[config.mk]
export PLATFORM = asap7
export DESIGN_NAME = if_fetch_unit
export DESIGN_NICKNAME = d
export VERILOG_FILES = /design/src/rtl/if_fetch_unit_pkg.sv /design/src/rtl/if_inst_fifo.sv /design/src/rtl/if_fetch_unit.sv
export SDC_FILE = /design/constraint.sdc
export NUM_CORES = 1
export LEC_CHECK = 0
export BUFFER_PORTS_ARGS = -buffer_cell BUFx2_ASAP7_75t_R
export CAP_MARGIN = 20
export CORE_MARGIN = 0.5
export CORE_UTILIZATION = 60
export CORNER = TC
export DETAILED_ROUTE_END_ITERATION = 7
export MAX_ROUTING_LAYER = M5
export PLACE_DENSITY = 0.94
export SLEW_MARGIN = 10
export SYNTH_ARGS = -nofsm -noshare
export SYNTH_HDL_FRONTEND = slang
export SYNTH_SLANG_ARGS = --single-unit
[constraint.sdc]
# times in ps, capacitances in fF
create_clock -name clk -period 820 [get_ports clk]
set_clock_uncertainty 10 [all_clocks]
set_input_delay 82 -clock clk [delete_from_list [all_inputs] [get_ports clk]]
set_output_delay 82 -clock clk [all_outputs]
set_load 0.5 [all_outputs]
[src/rtl/if_fetch_unit_pkg.sv]
// Shared definitions for the instruction-fetch stage and the next-PC logic.
// Latency: n/a (types, constants and a helper function only).
// Backpressure: n/a.
package if_fetch_unit_pkg;

  // Fetch sequencer states.
  typedef enum logic [1:0] {
    IF_IDLE  = 2'd0,
    IF_FETCH = 2'd1,
    IF_FLUSH = 2'd2
  } if_state_e;

  // Default first fetch address after reset.
  localparam logic [31:0] IF_RESET_PC = 32'h0000_0000;

  // Sequential PC step; the next-PC logic uses the same constant.
  localparam logic [31:0] PC_INC = 32'd4;

  // One buffered instruction: its PC and the fetched word.
  typedef struct packed {
    logic [31:0] pc;
    logic [31:0] word;
  } if_entry_t;

  // Force a target onto a word boundary.
  function automatic logic [31:0] word_align(input logic [31:0] pc);
    return {pc[31:2], 2'b00};
  endfunction

endpackage

[src/rtl/if_inst_fifo.sv]
// Small synchronous FIFO that holds fetched {pc, word} entries for decode.
// Latency: a push is visible at the head on the next cycle (no bypass).
// Backpressure: none internally; clear empties it, winning over push.
// Ports: push/push_data write the tail, pop drops the head, clear empties
//        the FIFO, head is the oldest entry, count is the current occupancy.
module if_inst_fifo #(
  parameter int DEPTH = 2,
  parameter int WIDTH = 64,
  parameter int CNT_W = $clog2(DEPTH + 1)
) (
  input  logic             clk,
  input  logic             rst,
  input  logic             push,
  input  logic [WIDTH-1:0] push_data,
  input  logic             pop,
  input  logic             clear,
  output logic [WIDTH-1:0] head,
  output logic [CNT_W-1:0] count
);

  localparam int PTR_W = (DEPTH > 1) ? $clog2(DEPTH) : 1;
  localparam logic [CNT_W-1:0] FULL_CNT = CNT_W'(DEPTH);
  localparam logic [PTR_W-1:0] LAST_PTR = PTR_W'(DEPTH - 1);

  logic [WIDTH-1:0] mem [DEPTH];
  logic [PTR_W-1:0] rd_ptr;
  logic [PTR_W-1:0] wr_ptr;
  logic             do_pop;
  logic             do_push;

  function automatic logic [PTR_W-1:0] ptr_inc(input logic [PTR_W-1:0] p);
    return (p == LAST_PTR) ? '0 : p + PTR_W'(1);
  endfunction

  assign do_pop  = pop & (count != '0);
  // A full FIFO still accepts a push when the head leaves in the same cycle.
  assign do_push = push & ~clear & ((count != FULL_CNT) | do_pop);
  assign head    = mem[rd_ptr];

  always_ff @(posedge clk or posedge rst) begin
    if (rst) begin
      rd_ptr <= '0;
      wr_ptr <= '0;
      count  <= '0;
    end else if (clear) begin
      // A concurrent pop is consumed by the downstream stage; either way the
      // FIFO ends up empty.
      rd_ptr <= '0;
      wr_ptr <= '0;
      count  <= '0;
    end else begin
      if (do_pop) begin
        rd_ptr <= ptr_inc(rd_ptr);
      end
      if (do_push) begin
        wr_ptr <= ptr_inc(wr_ptr);
      end
      case ({do_push, do_pop})
        2'b10:   count <= count + CNT_W'(1);
        2'b01:   count <= count - CNT_W'(1);
        default: count <= count;
      endcase
    end
  end

  // Storage needs no reset: an entry is only visible once count covers it.
  always_ff @(posedge clk) begin
    if (do_push) begin
      mem[wr_ptr] <= push_data;
    end
  end

endmodule

[src/rtl/if_fetch_unit.sv]
// Instruction fetch: issues sequential requests to an in-order, variable
// latency instruction memory and buffers the returned words for decode.
// Latency: imem_rvalid in cycle N gives inst_valid in cycle N+1.
// Backpressure: requests stop while outstanding + buffered reaches BUF_DEPTH;
//   decode stalls by holding inst_ready low.
// Ports:
//   clk, rst                  clock and asynchronous active-high reset
//   en                        fetch enable
//   imem_req/addr/gnt         request side of the instruction memory
//   imem_rvalid/rdata         in-order response side
//   inst_valid/inst/inst_pc   buffer head towards decode, inst_ready pops it
//   redirect/redirect_pc      non-sequential next PC from the next-PC logic
//   align_err                 sticky: a redirect target was not word aligned
module if_fetch_unit
  import if_fetch_unit_pkg::*;
#(
  parameter logic [31:0] RESET_PC  = IF_RESET_PC,
  parameter int          BUF_DEPTH = 2
) (
  input  logic        clk,
  input  logic        rst,
  input  logic        en,
  output logic        imem_req,
  output logic [31:0] imem_addr,
  input  logic        imem_gnt,
  input  logic        imem_rvalid,
  input  logic [31:0] imem_rdata,
  output logic        inst_valid,
  output logic [31:0] inst,
  output logic [31:0] inst_pc,
  input  logic        inst_ready,
  input  logic        redirect,
  input  logic [31:0] redirect_pc,
  output logic        align_err
);

  localparam int CNT_W = $clog2(BUF_DEPTH + 1);
  localparam logic [CNT_W:0] CAP = (CNT_W + 1)'(BUF_DEPTH);

  if_state_e        state;
  if_state_e        state_nxt;
  logic [31:0]      fetch_pc;
  logic [31:0]      fetch_pc_nxt;
  logic [31:0]      resp_pc;
  logic [31:0]      resp_pc_nxt;
  logic [CNT_W-1:0] out_cnt;
  logic [CNT_W-1:0] out_cnt_nxt;
  logic [CNT_W-1:0] drop_cnt;
  logic [CNT_W-1:0] drop_cnt_nxt;
  logic [CNT_W-1:0] redir_left;
  logic [CNT_W-1:0] buf_count;
  logic             align_err_nxt;

  logic             below_cap;
  logic             grant;
  logic             rsp;
  logic             accept;
  logic             pop;
  logic             flush_buf;
  if_entry_t        push_entry;
  if_entry_t        head;
  if_entry_t        held;

  // Cap counts requests in flight plus words already buffered, so every
  // response that comes back is guaranteed a buffer slot.
  assign below_cap = ({1'b0, out_cnt} + {1'b0, buf_count}) < CAP;
  assign imem_req  = (state == IF_FETCH) & en & ~redirect & below_cap;
  assign imem_addr = fetch_pc;
  assign grant     = imem_req & imem_gnt;

  // A response only counts when something is in flight, including a request
  // granted in this very cycle. This discards stale responses that survive a
  // reset until a new request is granted.
  assign rsp       = imem_rvalid & ((out_cnt != '0) | grant);
  assign accept    = rsp & (state == IF_FETCH) & ~redirect;

  assign inst_valid = (buf_count != '0);
  assign pop        = inst_valid & inst_ready;
  assign flush_buf  = redirect & (state != IF_IDLE);
  assign push_entry = '{pc: resp_pc, word: imem_rdata};

  // While the buffer is empty decode keeps seeing the last head it was shown.
  assign inst    = inst_valid ? head.word : held.word;
  assign inst_pc = inst_valid ? head.pc   : held.pc;

  if_inst_fifo #(
    .DEPTH (BUF_DEPTH),
    .WIDTH ($bits(if_entry_t)),
    .CNT_W (CNT_W)
  ) u_buf (
    .clk       (clk),
    .rst       (rst),
    .push      (accept),
    .push_data (push_entry),
    .pop       (pop),
    .clear     (flush_buf),
    .head      (head),
    .count     (buf_count)
  );

  always_comb begin
    state_nxt     = state;
    fetch_pc_nxt  = fetch_pc;
    resp_pc_nxt   = resp_pc;
    out_cnt_nxt   = out_cnt;
    drop_cnt_nxt  = drop_cnt;
    align_err_nxt = align_err;
    redir_left    = '0;

    case ({grant, rsp})
      2'b10:   out_cnt_nxt = out_cnt + CNT_W'(1);
      2'b01:   out_cnt_nxt = out_cnt - CNT_W'(1);
      default: out_cnt_nxt = out_cnt;
    endcase

    if (grant) begin
      fetch_pc_nxt = fetch_pc + PC_INC;
    end
    if (accept) begin
      resp_pc_nxt = resp_pc + PC_INC;
    end

    case (state)
      IF_IDLE: begin
        if (en) begin
          state_nxt = IF_FETCH;
        end
      end
      IF_FETCH: begin
        state_nxt = IF_FETCH;
      end
      IF_FLUSH: begin
        // Every response seen here belongs to the abandoned path.
        if (rsp) begin
          drop_cnt_nxt = drop_cnt - CNT_W'(1);
          if (drop_cnt == CNT_W'(1)) begin
            state_nxt = IF_FETCH;
          end
        end
      end
      default: begin
        state_nxt = IF_IDLE;
      end
    endcase

    if (redirect) begin
      fetch_pc_nxt = word_align(redirect_pc);
      resp_pc_nxt  = word_align(redirect_pc);
      if (state != IF_IDLE) begin
        // Everything still in flight after this cycle is wrong-path. No
        // request is granted during a redirect, so only rsp reduces it.
        redir_left   = ((state == IF_FLUSH) ? drop_cnt : out_cnt) - CNT_W'(rsp);
        drop_cnt_nxt = redir_left;
        state_nxt    = (redir_left != '0) ? IF_FLUSH : IF_FETCH;
        if (redirect_pc[1:0] != 2'b00) begin
          align_err_nxt = 1'b1;
        end
      end
    end
  end

  always_ff @(posedge clk or posedge rst) begin
    if (rst) begin
      state     <= IF_IDLE;
      fetch_pc  <= RESET_PC;
      resp_pc   <= RESET_PC;
      out_cnt   <= '0;
      drop_cnt  <= '0;
      align_err <= 1'b0;
    end else begin
      state     <= state_nxt;
      fetch_pc  <= fetch_pc_nxt;
      resp_pc   <= resp_pc_nxt;
      out_cnt   <= out_cnt_nxt;
      drop_cnt  <= drop_cnt_nxt;
      align_err <= align_err_nxt;
    end
  end

  always_ff @(posedge clk or posedge rst) begin
    if (rst) begin
      held <= '0;
    end else if (inst_valid) begin
      held <= head;
    end
  end

endmodule

==> impl_results.md <==
- Main combinational cell family by area after synthesis: compound AO/OA/AOI/OAI gates
- Top cell type's share of synthesized area: 0.281
- H-tree depth: 1
- Via-to-Cell Ratio: 7.22
- Unrepaired setup endpoints after global routing: no
- ANT cells: 0
- Sequential-to-total area share from yosys stat: 0.482
- Compound-Gate Fraction of Synth Area: 0.229
- Core ar.: 293 um^2
- Drc violations: 0
- Slew Limit Fails: 0
- Wirelength, routed: 3490 um
- Final number of setup-violating endpoints: 0
- Adder-cell share of the synthesized area: 0
- Die area: 335 um^2
- Fmax: 1840 MHz
- TritonCTS clock tree: built
- Final Wtd Congestion: 0.638
- Cells after synthesis: 1313
- Outcome: completed
- Static Leak: 155 nW
- Commonest cells after routing, fill and taps aside: BUFx2, AO21x1, INVx1
- Setup bufs post-CTS: 0
- Largest net degree at the start of global routing: 95
- Clock sink total: 257
- Num CTS Buffers: 30
- Cell row count: 63
- Final hold violation count: 0
- Asr flop ratio synth: 0.518
- Maximum clock insertion buffer count: 3
- Top cells by area, synth: DFFASRHQNx1, DFFHQNx1, AO21x1, NAND2x1, OA211x2
- Syn Std Cell Area: 180 um^2
- Worst Path Arrival: 452 ps
- Initial DRC count: 391
- Setup crit end kind: output pin
- Clock Pin Slew Worst Setup and Hold Paths: 16 ps
- Number of synthesized register bits: 257
- TritonRoute pass-1 iters: 4
- Layout cell share with drive strength beyond 1: 0.329
- NumNets Final: 1690
- XOR/XNOR share of the synthesized area: 0.0205
- Vias: 12761
- Worst-skew pair later-pin latency: 101 ps
- WL/cell: 1.97 um
- Setup TNS: 0 ps
- Worst Hold Class: input port to register
- CP max FO: 43
- Post-synth cell types: 45
- Port Buf Inserts: 165
- P&R area growth vs syn: 14.7%
- Commonest non-fill, non-tap cell in the layout: BUFx2
- Die H: 18.3 um
- Post-placement cell count: 1664
- Remaining antenna violation count: 0
- Warnings from Yosys: 1
- I/O pin total: 170
- Post-DP HPWL: 2350 um
- Die width: 18.3 um
- Vias in the first global route: 11920
- Aggregate global-route resource usage: 0.164
- Slew at the pin with the worst max-slew slack: 273 ps
- Synth area leader: DFFASRHQNx1
- PD cells: 7200 nW/um^2
- Simple-Gate Fraction of Synth Area: 0.179
- Top FF cell, synth: DFFASRHQNx1
- Root buffer cell: BUFx4
- Syn_area_per_cell: 0.137 um^2
- Cell area after placement: 195 um^2
- Relative slew slack: 0.147
- WS Path Type: register to output pin
- Initial Util: 0.613
- Grt ovf: 0
- Post-Layout Cell Count: 1768
- Max-cap violations: 0
- CP Launch Type: register
- Design area: 206 um^2
- Final min period: 544 ps
- Peak VDD IR: 3.25 mV
- Crit share post-route: 0.663
- CP Data Required Time: 728 ps
- First-pass GRT wire length: 5650 um
-- flip-flops by register name (all words and copies together) (netlist names) --
signal,cells
resp_pc,30
u_buf.count,2
align_err,1
drop_cnt,2
u_buf.mem,124
out_cnt,2
imem_addr,30
u_buf.wr_ptr,1
held,62
u_buf.rd_ptr,1
state,2
-- power by group --
group / internal (mW) / switching [mW]
logic: 0.263 / 0.245
registers: 0.592 / 0.0885
clock network: 0.166 / 0.128
-- cell families after synthesis --
logic type,Yosys count
AOI/OAI and AO/OA,399
xor gates and xnor gates,23
buffers and inverters,278
DFF,257
other,2
and+or+nand+nor,354
-- through the flow --
step	power [mW]	utilization	hold slack (ps)	worst slack [ps]
3_5_place_dp	1.19	0.665	43.7	342
6_report	1.48	0.703	7.30	276
4_1_cts	1.48	0.701	0.321	278
5_1_grt	1.53	0.703	0.847	256
3_3_place_gp	1.17	0.665	43.2	348
2_1_floorplan	1.07	-	42.1	369
-- cells in the mapped netlist (3+ instances only) --
master and count:
AOI21x1 33, AO32x1 17, AO21x1 197, DFFHQNx1 124, AO31x2 4, INVx1 192, NOR2x1 66, NAND2x1 105
NAND3x1 3, XNOR2x2 23, OR2x2 7, OA21x2 45, DFFASRHQNx1 133, AND2x2 93, AND4x1 6, AND5x1 4
OR3x1 25, OR5x1 5, BUFx4f 3, OA211x2 76, AO221x1 8, BUFx6f 6, NOR3x1 4, BUFx12f 3
AND3x1 18, OR4x1 12, AO22x1 4, BUFx2 61, BUFx3 11, OAI21x1 7
-- path summary, 6_finish.rpt --
check | startpoint | end | slack, ps | depth (start not counted)
hold / removal | redirect_pc[4] | resp_pc[4]$_DFFE_PP0P_ | 7 | 3
max in group asynchronous | rst | held[56]$_DFFE_PP0P_ | 585 | 4
setup / recovery | u_buf.count[1]$_DFFE_PP0P_ | inst_pc[5] | 276 | 6
min in group asynchronous | rst | held[13]$_DFFE_PP0P_ | 14 | 3
hold reg to reg | u_buf.mem[0][58]$_DFFE_PP_ | u_buf.mem[0][58]$_DFFE_PP_ | 43 | 1
setup reg to reg | state[0]$_DFF_PP0_ | u_buf.mem[1][31]$_DFFE_PP_ | 352 | 6
-- metal layers --
metal / routed length, um / track usage / up-vias
M1: - / - / 4819
M2: 1220 / 0.309 / 6877
M3: 1740 / 0.257 / 950
M4: 427 / 0.0224 / 115
M5: 97 / 0.0259 / 0
M6: 0 / - / 0
M7: 0 / - / -
-- worst max-delay path: stages, from the launching register on --
cell and delay, ps:
DFFASRHQNx1 87, AND2x2 32, INVx1 46, BUFx3 65
OA211x2 61, AO21x1 27, BUFx2 21
-- repair_timing --
| action | CTS | global route |
|---|---|---|
| gates resized for setup | 0 | 0 |
| hold buffers | 43 | 6 |
| hold endpoints to repair | 43 | 16 |
-- cell type report --
class / instances / area [um^2]
fillers: 1344 / 87.1
flip-flops and latches: 257 / 86.6
multi-input cells: 776 / 77.0
repair buffers: 223 / 16.5
inverters: 194 / 8.57
clock buffers: 52 / 7.41
tie cells: 137 / 5.99
well taps: 126 / 3.67
clock inverters: 3 / 0.219
No activity file was read; power rests on OpenSTA's default activity.
